$ cat src/rtl/prod_bcd_display_pkg.sv
// prod_bcd_display_pkg: shared widths, BCD/segment types, converter states and active-low {g..a} digit patterns
package prod_bcd_display_pkg;
  localparam int DW2 = 16;
  localparam int DIGITS = 5;
  localparam int CNT_W = $clog2(DW2 + 1);
  typedef logic [4*DIGITS-1:0] bcd_t;
  typedef logic [6:0] seg_t;
  typedef enum logic [1:0] {IDLE, SHIFT, DONE} bcd_state_t;
  localparam seg_t SEG_0 = 7'h40;
  localparam seg_t SEG_1 = 7'h79;
  localparam seg_t SEG_2 = 7'h24;
  localparam seg_t SEG_3 = 7'h30;
  localparam seg_t SEG_4 = 7'h19;
  localparam seg_t SEG_5 = 7'h12;
  localparam seg_t SEG_6 = 7'h02;
  localparam seg_t SEG_7 = 7'h78;
  localparam seg_t SEG_8 = 7'h00;
  localparam seg_t SEG_9 = 7'h10;
  localparam seg_t SEG_OFF = 7'h7F;
endpackage

$ cat src/rtl/prod_bcd_display_seg7_decoder.sv
// prod_bcd_display_seg7_decoder: combinational BCD nibble (nib) to active-low {g..a} segments (seg); 10-15 are dark
module prod_bcd_display_seg7_decoder
  import prod_bcd_display_pkg::*;
(
  input  logic [3:0] nib,
  output logic [6:0] seg
);
  always_comb
    seg = nib == 4'd0 ? SEG_0 :
          nib == 4'd1 ? SEG_1 :
          nib == 4'd2 ? SEG_2 :
          nib == 4'd3 ? SEG_3 :
          nib == 4'd4 ? SEG_4 :
          nib == 4'd5 ? SEG_5 :
          nib == 4'd6 ? SEG_6 :
          nib == 4'd7 ? SEG_7 :
          nib == 4'd8 ? SEG_8 :
          nib == 4'd9 ? SEG_9 : SEG_OFF;
endmodule

$ cat src/rtl/prod_bcd_display.sv
// prod_bcd_display: sequential double-dabble of product/sign on start into held bcd, active-low seg and seg_minus with busy/done; LEADING_ZERO_BLANK_EN darkens leading zero digits
module prod_bcd_display
  import prod_bcd_display_pkg::*;
(
  input  logic                  clk,
  input  logic                  rst,
  input  logic                  start,
  input  logic [DW2-1:0]        product,
  input  logic                  sign,
  output logic                  busy,
  output logic                  done,
  output logic [4*DIGITS-1:0]   bcd,
  output logic [7*DIGITS-1:0]   seg,
  output logic                  seg_minus
);
  localparam int SW = 4*DIGITS + DW2;
  bcd_state_t state_q, state_d;
  logic [SW-1:0] sr_q, sr_d, adj;
  logic [CNT_W-1:0] cnt_q, cnt_d;
  logic neg_q, neg_d, minus_q, minus_d, valid_q, valid_d;
  bcd_t bcd_q, bcd_d;
  always_ff @(posedge clk) begin
    if (rst) begin
      state_q <= IDLE;
      sr_q <= '0;
      cnt_q <= '0;
      neg_q <= 1'b0;
      minus_q <= 1'b1;
      valid_q <= 1'b0;
      bcd_q <= '0;
    end else begin
      state_q <= state_d;
      sr_q <= sr_d;
      cnt_q <= cnt_d;
      neg_q <= neg_d;
      minus_q <= minus_d;
      valid_q <= valid_d;
      bcd_q <= bcd_d;
    end
  end
  always_comb begin
    adj = sr_q;
    for (int i = 0; i < DIGITS; i++)
      adj[DW2+4*i +: 4] = sr_q[DW2+4*i +: 4] >= 4'd5 ? sr_q[DW2+4*i +: 4] + 4'd3 : sr_q[DW2+4*i +: 4];
    state_d = state_q;
    sr_d = sr_q;
    cnt_d = cnt_q;
    neg_d = neg_q;
    minus_d = minus_q;
    valid_d = valid_q;
    bcd_d = bcd_q;
    case (state_q)
      IDLE: if (start) begin
        state_d = SHIFT;
        sr_d = {{(4*DIGITS){1'b0}}, product};
        cnt_d = '0;
        neg_d = sign & (product != '0);
      end
      SHIFT: begin
        sr_d = adj << 1;
        cnt_d = cnt_q + 1'b1;
        if (cnt_q == CNT_W'(DW2 - 1)) begin
          state_d = DONE;
          bcd_d = sr_d[SW-1:DW2];
          minus_d = ~neg_q;
          valid_d = 1'b1;
        end
      end
      DONE: state_d = IDLE;
      default: state_d = IDLE;
    endcase
  end
  assign busy = state_q == SHIFT;
  assign done = state_q == DONE;
  assign bcd = bcd_q;
  assign seg_minus = minus_q;
  for (genvar d = 0; d < DIGITS; d++) begin : g_dig
    logic [6:0] dec;
    logic lit;
    prod_bcd_display_seg7_decoder u_dec (.nib(bcd_q[4*d +: 4]), .seg(dec));
`ifdef LEADING_ZERO_BLANK_EN
    assign lit = d == 0 || bcd_q[4*DIGITS-1:4*d] != '0;
`else
    assign lit = 1'b1;
`endif
    assign seg[7*d +: 7] = valid_q && lit ? dec : SEG_OFF;
  end
endmodule

$ cat config.mk
export PLATFORM = asap7
export DESIGN_NAME = prod_bcd_display
export DESIGN_NICKNAME = d
export VERILOG_FILES = /design/src/rtl/prod_bcd_display_pkg.sv /design/src/rtl/prod_bcd_display_seg7_decoder.sv /design/src/rtl/prod_bcd_display.sv
export SDC_FILE = /design/constraint.sdc
export NUM_CORES = 1
export LEC_CHECK = 0
export ABC_AREA = 0
export ABC_CLOCK_PERIOD_IN_PS = 280
export BUFFER_PORTS_ARGS = -buffer_cell BUFx2_ASAP7_75t_R
export CORE_ASPECT_RATIO = 0.75
export CORE_MARGIN = 2
export CORE_UTILIZATION = 40
export CORNER = TC
export CTS_CLUSTER_DIAMETER = 40
export DETAILED_ROUTE_END_ITERATION = 10
export PLACE_DENSITY = 0.69
export SYNTH_ARGS = -nofsm -noshare
export SYNTH_HDL_FRONTEND = slang
export SYNTH_SLANG_ARGS = --single-unit
$ cat constraint.sdc
# times in ps, capacitances in fF
create_clock -name clk -period 280 [get_ports clk]
set_input_delay 28 -clock clk [delete_from_list [all_inputs] [get_ports clk]]
set_output_delay 28 -clock clk [all_outputs]
set_load 5 [all_outputs]
==> results.json, run 1 <==
{
  "syn_to_final_growth_pct": 23.0,
  "grt_max_degree": 37,
  "io_pins": 78,
  "grt_pass1_wl_um": 2140,
  "rr_startpoint": "cnt_q[1]",
  "p_leak_nw": 82.5,
  "clock_latency_ps": 62,
  "preCtsSetupSlack_ps": 29.8,
  "maxCapViolCount": 0,
  "place_area_um2": 66.8,
  "final_cell_mix": "AO21x1 (89), BUFx3 (71), BUFx2 (61)",
  "cp_data_required_time_ps": 252,
  "cpMostUsedCell": "AO21x1",
  "highest_layer": "M5",
  "die_area_um2": 265,
  "fill_cells": 763,
  "grt_pass1_vias": 4377,
  "cts_tree": "done",
  "dp_cells": 628,
  "finalWirelength_um": 1350,
  "worstPathMaxFanout": 4,
  "synth.ff_latch_count": 66,
  "finalSetupTns_ps": -7.97,
  "arrival_ps": 260,
  "synth_top_area_share_pct": 32.0,
  "synthCells": 496,
  "crit_path_end_kind": "output port",
  "ant_nets": 0,
  "power_mw": 0.541,
  "outcome": "finished with violations",
  "hold_path.class": "in2reg",
  "max_stage_delay_ps": 74,
  "synth_nets": 516,
  "timing.fmax_ghz": 3.47,
  "setup.worst_path.start": "bcd[6]",
  "fin_crit_sh_pct": 103,
  "synth.distinct_cells": 30,
  "portBuffers": 77,
  "p_per_area_nw_per_um2": 7320,
  "wl_m4_um": 126,
  "drv_slew": 0,
  "layout.nets": 629,
  "grt_overflow": 0,
  "mostFrequentLayoutCell": "AO21x1",
  "wirelength_m2_um": 605,
  "wl_m3_um": 582,
  "drt_iter0_markers": 127,
  "fin_cells": 690,
  "hold_viol": 0,
  "crit_end": "seg[10]",
  "tightest_slew_ps": 92.2,
  "syn-cell-area_um2": 60.1,
  "cts.path.max_buffers": 2,
  "yosysTopAreaCell": "DFFHQNx1",
  "stdcell_area_um2": 73.9,
  "drc_errors": 0,
  "rows": 38,
  "numCtsBuffers": 9,
  "setup_viol": 1,
  "worstPathCellList": "OR2x2 > AO21x1 > AO21x1 > AO21x1 > BUFx3",
  "ys_warn_count": 1,
  "antenna_cells": 0,
  "viasPerCell": 7.10,
  "period_minus_slack_ps": 288,
  "dp_hpwl_um": 962,
  "gp_congestion": 0.562,
  "cts_sinks": 66,
  "die_w_um": 18.2,
  "start_util_pct": 41.6,
  "path_clk_slew_ps": 22,
  "core_area_um2": 145,
  "final_util_pct": 51.1,
  "r2r_cells": 6,
  "drive_gt1_share_pct": 42.3,
  "htree_levels": 3,
  "rsz0062_at_grt": "true",
  "firstDrtPassIters": 2,
  "r2r-end": "bcd[14]",
  "wl_per_cell_um": 1.96,
  "vdd_drop_max_mv": 2.69,
  "grt_usage_pct": 6.02,
  "async_reset_ff_share_pct": 0,
  "holdPathStages": 3,
  "yosys-top-cells-area": "DFFHQNx1 (32%), AO21x1 (13%), AOI211x1 (7.9%)",
  "slew_headroom_pct": 71.2,
  "ys_seq_area_share_pct": 32.0,
  "violations": "negative setup slack",
  "chipHeight_um": 14.6,
  "fin_skew_ps": 3.86,
  "cts_root_buf": "BUFx4",
  "worstSetupStartpointType": "flop",
  "holdWs_ps": 4.09,
  "avgSynthCellArea_um2": 0.121,
  "vias": 4896,
  "crit_slowest_cell": "DFFHQNx2",
  "rrSetupSlack_ps": 27,
  "crit_type": "reg2out",
  "hp-start": "product[0]",
  "synth_ff_type": "DFFHQNx1",
  "setup_ws_ps": -7.97
}
## cells by family after synthesis
logic type             count (synthesis)  synth area share (%)
XOR/XNOR                               4                  1.07
buffers and inverters                 87                  8.54
AND/OR/NAND/NOR                      149                  22.3
AO/OA/AOI/OAI                        190                  36.0
flip-flops                            66                  32.0
## sequential cells by signal, summed over array words and instances (netlist names)
signal     count
bcd           20
state_q        2
neg_q          1
valid_q        1
cnt_q          5
seg_minus      1
sr_q          36
## routing by layer
metal  GRT usage, %  vias to the layer above
M2             15.2                     2623
M7                0                        -
M1                -                     1966
M4             2.24                       37
M5             1.40                        0
M3             10.6                      270
M6                0                        0
## critical path: cells and delay by family, from the launching register on
family | cells | cell delay [ps]
and+or+nand+nor | 1 | 33
DFF | 1 | 74
buffers and inverters | 1 | 23
AOI/OAI and AO/OA | 3 | 66
## final cells by class
type | instances | area [µm²] | share of cell area [%]
timing repair buffer | 143 | 12.4 | 16.8
tap | 76 | 2.22 | 3.00
sequential | 66 | 19.4 | 26.3
clock inverter | 3 | 0.248 | 0.335
clock buffer | 13 | 1.47 | 1.99
multi-input combinational | 343 | 36.0 | 48.6
inverter | 46 | 2.20 | 2.98
## what timing repair did
action	CTS	global route
setup buffers	37	6
resized for setup	26	32
hold endpoints to repair	5	1
gates cloned	0	1
hold buffers	2	1
pin swaps	6	19
endpoints found under the setup margin	33	26
## cell usage after synthesis (all sizes together) (2+ instances only)
cell type	instances
DFFHQN	66
AO21	89
OR3	26
AOI21	16
AND3	18
OAI21	2
OA21	11
AOI211	27
OAI22	9
OA211	23
XNOR2	4
AND2	12
OR4	5
INV	46
BUF	41
NAND2	53
OR2	22
AO221	9
NOR2	9
## worst min-delay path by stage
stage                     endpoint
after floorplan              neg_q
after global placement     sr_q[6]
after detailed placement   sr_q[6]
after CTS                 sr_q[17]
after global routing       sr_q[0]
final                      sr_q[0]
## power by group
group	switching [mW]	leakage, nW	total (mW)	internal, mW
sequential	0.00443	15.2	0.290	0.285
clock	0.100	2.11	0.199	0.0993
combinational	0.0295	65.2	0.0514	0.0219
Power figures use the tool's default switching activity.
==> run 2, diff against run 1 <==
--- a/config.mk
+++ b/config.mk
@@ -15,6 +15,7 @@
 export CTS_CLUSTER_DIAMETER = 40
 export DETAILED_ROUTE_END_ITERATION = 10
 export PLACE_DENSITY = 0.69
+export SETUP_SLACK_MARGIN = 30.0
 export SYNTH_ARGS = -nofsm -noshare
 export SYNTH_HDL_FRONTEND = slang
 export SYNTH_SLANG_ARGS = --single-unit
==> run 2 against run 1 <==
  * The run still ends with negative setup slack unresolved
  * Critical path depth unchanged
  * Largest power group unchanged
  * Final area rose by 5.1%
  * Fmax decreased by 0.49%
==> results.json, run 2 (synthesized netlist as in run 1, its figures left out) <==
{
  "outcome": "finished with violations",
  "violations": "negative setup slack",
  "rr_startpoint": "cnt_q[1]",
  "viasPerCell": 6.97,
  "hold_path.class": "in2reg",
  "wl_m4_um": 131,
  "numCtsBuffers": 9,
  "p_per_area_nw_per_um2": 7860,
  "drc_errors": 0,
  "finalWirelength_um": 1380,
  "p_leak_nw": 91.4,
  "wl_m3_um": 626,
  "die_w_um": 18.2,
  "fin_cells": 714,
  "cts_tree": "done",
  "syn_to_final_growth_pct": 29.3,
  "grt_max_degree": 34,
  "tightest_slew_ps": 85.8,
  "gp_congestion": 0.550,
  "dp_hpwl_um": 939,
  "fin_skew_ps": 4.91,
  "rows": 38,
  "core_area_um2": 145,
  "fill_cells": 741,
  "drive_gt1_share_pct": 45.0,
  "path_clk_slew_ps": 26,
  "setup.worst_path.start": "bcd[6]",
  "holdWs_ps": 6.35,
  "vdd_drop_max_mv": 3.54,
  "grt_usage_pct": 6.25,
  "grt_pass1_wl_um": 2220,
  "vias": 4974,
  "crit_type": "reg2out",
  "io_pins": 78,
  "wirelength_m2_um": 583,
  "drt_iter0_markers": 79,
  "setup_viol": 5,
  "r2r-end": "bcd[1]",
  "clock_latency_ps": 64,
  "die_area_um2": 265,
  "cts_root_buf": "BUFx4",
  "maxCapViolCount": 0,
  "grt_pass1_vias": 4507,
  "cts_sinks": 66,
  "cts.path.max_buffers": 2,
  "layout.nets": 653,
  "antenna_cells": 0,
  "rrSetupSlack_ps": 34,
  "firstDrtPassIters": 4,
  "power_mw": 0.611,
  "largest_reg_flops": 36,
  "start_util_pct": 41.6,
  "wl_per_cell_um": 1.93,
  "htree_levels": 3,
  "r2r_cells": 6,
  "portBuffers": 77,
  "crit_end": "seg[10]",
  "hold_viol": 0,
  "worstSetupStartpointType": "flop",
  "crit_path_end_kind": "output port",
  "chipHeight_um": 14.6,
  "rsz0062_at_grt": "true",
  "drv_slew": 0,
  "setup_ws_ps": -9.38,
  "arrival_ps": 261,
  "slew_headroom_pct": 73.2,
  "timing.fmax_ghz": 3.46,
  "fin_crit_sh_pct": 103,
  "final_cell_mix": "BUFx3 (95), AO21x1 (89), DFFHQNx1 (55)",
  "regMostFlops": "sr_q",
  "mostFrequentLayoutCell": "BUFx3",
  "ant_nets": 0,
  "period_minus_slack_ps": 289,
  "place_area_um2": 66.7,
  "worstPathMaxFanout": 6,
  "dp_cells": 626,
  "grt_overflow": 0,
  "stdcell_area_um2": 77.7,
  "preCtsSetupSlack_ps": 14.6,
  "cp_data_required_time_ps": 252
}
==> run 2: report_power, final <==
group	switching (mW)	total [mW]	internal (mW)
Clock	0.117	0.269	0.152
Combinational	0.0294	0.0525	0.0230
Sequential	0.00442	0.290	0.285
==> run 2: per-stage QoR <==
step,utilization (%),TNS (ps)
finish,53.7,-17.2
floorplan,-,0
detailed placement,46.1,0
CTS,53.0,-17.1
global route,53.7,-162
global placement,46.1,0
==> run 2: worst max-delay path, cell delays in order (launching register included) <==
cell      delay [ps]
DFFHQNx2          74
OR2x2             31
AO21x1            20
AO21x1            24
AO21x1            24
BUFx3             23
==> run 2: area by class of cell <==
class                   count  area [µm²]  share of cell area [%]
clock buffers              12        2.00                    2.57
clock inverters             4       0.612                   0.788
inverters                  46        2.22                    2.85
multi-input cells         343        36.0                    46.3
flip-flops and latches     66        19.4                    25.0
well taps                  76        2.22                    2.85
repair buffers            167        15.3                    19.7
==> run 2: what timing repair did <==
action	4_1_cts	5_1_grt
endpoints found under the setup margin	43	42
setup buffers	56	7
pin swaps	31	8
gates cloned	3	1
hold buffers	4	1
endpoints found under the hold margin	4	1
resized for setup	81	12
==> run 2: worst min-delay path by stage <==
stage | startpoint | endpoint | cells past startpoint
after global placement | rst | cnt_q[4] | 2
after CTS | product[0] | sr_q[0] | 3
after floorplan | sign | neg_q | 2
final | product[10] | sr_q[10] | 4
after detailed placement | rst | cnt_q[4] | 2
after global routing | product[10] | sr_q[10] | 4
==> run 2: per-layer routing <==
| layer | vias up | share of wire (%) | GRT usage, % |
|---|---|---|---|
| M1 | 2014 | - | - |
| M4 | 42 | 9.5 | 2.04 |
| M3 | 297 | 45 | 11.7 |
| M2 | 2621 | 42 | 15.1 |
| M6 | 0 | 0 | 0 |
| M7 | - | 0 | 0 |
| M5 | 0 | 2.7 | 1.52 |
==> run 3, diff against run 2 <==
--- a/config.mk
+++ b/config.mk
@@ -10,11 +10,11 @@
 export BUFFER_PORTS_ARGS = -buffer_cell BUFx2_ASAP7_75t_R
 export CORE_ASPECT_RATIO = 0.75
 export CORE_MARGIN = 2
-export CORE_UTILIZATION = 40
+export CORE_UTILIZATION = 53
 export CORNER = TC
 export CTS_CLUSTER_DIAMETER = 40
 export DETAILED_ROUTE_END_ITERATION = 10
-export PLACE_DENSITY = 0.69
+export PLACE_DENSITY = 0.84
 export SETUP_SLACK_MARGIN = 30.0
 export SYNTH_ARGS = -nofsm -noshare
 export SYNTH_HDL_FRONTEND = slang
==> run 3 against run 2 <==
  * The run still ends with negative setup slack unresolved
  * Power decreased by 6.6%
  * Clock skew increased by 0.22 ps
  * Worst hold slack got worse by 4.8 ps
  * Cell count decreased by 0.56%
  * Count of clock-buffer cells in the layout increased by 1
  * Die area decreased by 19%
  * Fmax increased by 1.8%
  * Wire length increased by 9.6%
  * Largest cell class unchanged
==> results.json, run 3 (synthesized netlist as in run 1, its figures left out) <==
{
  "maxCapViolCount": 0,
  "preCtsSetupSlack_ps": 24.7,
  "seq_power_share_pct": 50.8,
  "drt_iter0_markers": 141,
  "regMostFlops": "sr_q",
  "r2r_cells": 6,
  "io_pins": 78,
  "core_area_um2": 109,
  "combPwrFrac_pct": 9.4,
  "ant_nets": 0,
  "drc_errors": 0,
  "grt-busiest-layer": "M2",
  "violations": "negative setup slack",
  "netSwitchingFraction_pct": 24.1,
  "viasPerCell": 7.39,
  "crit_path_end_kind": "output port",
  "fill_cells": 449,
  "start_util_pct": 55.3,
  "worstPathMaxFanout": 4,
  "grt_usage_pct": 7.88,
  "layout.nets": 660,
  "hp-start": "start",
  "largest_reg_flops": 36,
  "internal_power_mw": 0.433,
  "grt_overflow": 0,
  "r2r-end": "sr_q[4]",
  "rsz0062_at_grt": "true",
  "dp_cells": 620,
  "tightest_slew_ps": 89.3,
  "cts.path.max_buffers": 2,
  "syn_to_final_growth_pct": 28.7,
  "vdd_drop_max_mv": 3.56,
  "place_area_um2": 66.7,
  "power_mw": 0.571,
  "antenna_cells": 0,
  "hold_path.class": "in2reg",
  "gp_congestion": 0.567,
  "switchingPower_mw": 0.137,
  "fin_cells": 710,
  "holdWs_ps": 1.57,
  "dp_hpwl_um": 955,
  "clock_power_share_pct": 39.8,
  "htree_levels": 3,
  "rrSetupSlack_ps": 37,
  "hold_viol": 0,
  "setup_ws_ps": -4.38,
  "cts_sinks": 66,
  "outcome": "finished with violations",
  "p_per_area_nw_per_um2": 7380,
  "portBuffers": 77,
  "holdPathStages": 3,
  "arrival_ps": 256,
  "rr_startpoint": "state_q[1]",
  "use_m3_pct": 15.0,
  "setup_viol": 6,
  "p_leak_nw": 92.0,
  "firstDrtPassIters": 4,
  "worstSetupStartpointType": "flop",
  "rows": 33,
  "final_cell_mix": "BUFx3 (111), AO21x1 (89), DFFHQNx1 (53)",
  "fin_crit_sh_pct": 102,
  "grt_pass1_vias": 4626,
  "timing.fmax_ghz": 3.52,
  "grt_max_degree": 34,
  "die_w_um": 16.3,
  "drive_gt1_share_pct": 45.7,
  "numCtsBuffers": 9,
  "vias": 5247,
  "crit_type": "reg2out",
  "chipHeight_um": 13.2,
  "wl_per_cell_um": 2.13,
  "cts_tree": "done",
  "drv_slew": 0,
  "clock_latency_ps": 63,
  "path_clk_slew_ps": 23,
  "die_area_um2": 215,
  "min_to": "sr_q[17]",
  "cts_root_buf": "BUFx4",
  "fin_skew_ps": 5.13,
  "grt.m4_usage_pct": 2.36,
  "stdcell_area_um2": 77.3,
  "slew_headroom_pct": 72.1,
  "use_m2_pct": 19.3,
  "period_minus_slack_ps": 284,
  "finalWirelength_um": 1510,
  "cp_data_required_time_ps": 252,
  "grt_pass1_wl_um": 2300,
  "mostFrequentLayoutCell": "BUFx3"
}
## run 3: cell count changes in the layout (fill, tap and decap cells not counted), sizes merged
cell	delta
CKINVDC	-1
BUF	+8
INV	-1
## run 3: worst max path at each step
stage / from / end / slack (ps) / depth (start not counted)
3_5_place_dp: cnt_q[3] / bcd[16] / 25 / 5
5_1_grt: bcd[14] / seg[22] / -11 / 5
6_report: bcd[6] / seg[10] / -4 / 5
3_3_place_gp: cnt_q[3] / bcd[8] / 28 / 5
2_1_floorplan: cnt_q[3] / bcd[12] / 27 / 5
4_1_cts: bcd[6] / seg[10] / -1 / 5
## run 3: cell type report
class                   count  area, µm²  area share [%]
clock buffers              13       1.79            2.32
clock inverters             2      0.175           0.226
inverters                  46       2.27            2.94
multi-input cells         343       35.9            46.4
flip-flops and latches     66       19.4            25.1
well taps                  66       1.92            2.49
repair buffers            174       15.8            20.5
## run 3: repair_timing
action,CTS,global route
hold endpoints to repair,6,0
gates resized for setup,72,18
endpoints found under the setup margin,39,41
hold buffers,2,0
gates cloned,1,2
setup buffers,55,15
pin swaps,30,11
## run 3: power by group through the flow
| stage | sequential (mW) | clock [mW] | combinational [mW] |
|---|---|---|---|
| final | 0.290 | 0.227 | 0.0535 |
| after global routing | 0.290 | 0.236 | 0.0556 |
| after CTS | 0.290 | 0.227 | 0.0510 |
| after detailed placement | 0.301 | 0 | 0.0498 |
| after global placement | 0.301 | 0 | 0.0492 |
| after floorplan | 0.301 | 0 | 0.0391 |
## run 3: per-stage QoR
stage               setup TNS, ps  util (%)
finish                      -10.1      71.1
global route                -92.0      71.1
CTS                         -1.38      69.3
detailed placement              0      61.3
global placement                0      61.3
floorplan                       0         -
## run 3: critical path: stages (launching register included)
cell and delay (ps):
DFFHQNx2 72, OR2x2 31, AO21x1 21, AO21x1 24, AO21x1 23, BUFx3 23
## run 3: per-layer routing
metal / part of all wire, % / wire length (µm)
M2: 37 / 559
M4: 13 / 191
M5: 2.4 / 36
M3: 48 / 724
M7: 0 / 0
M6: 0 / 0
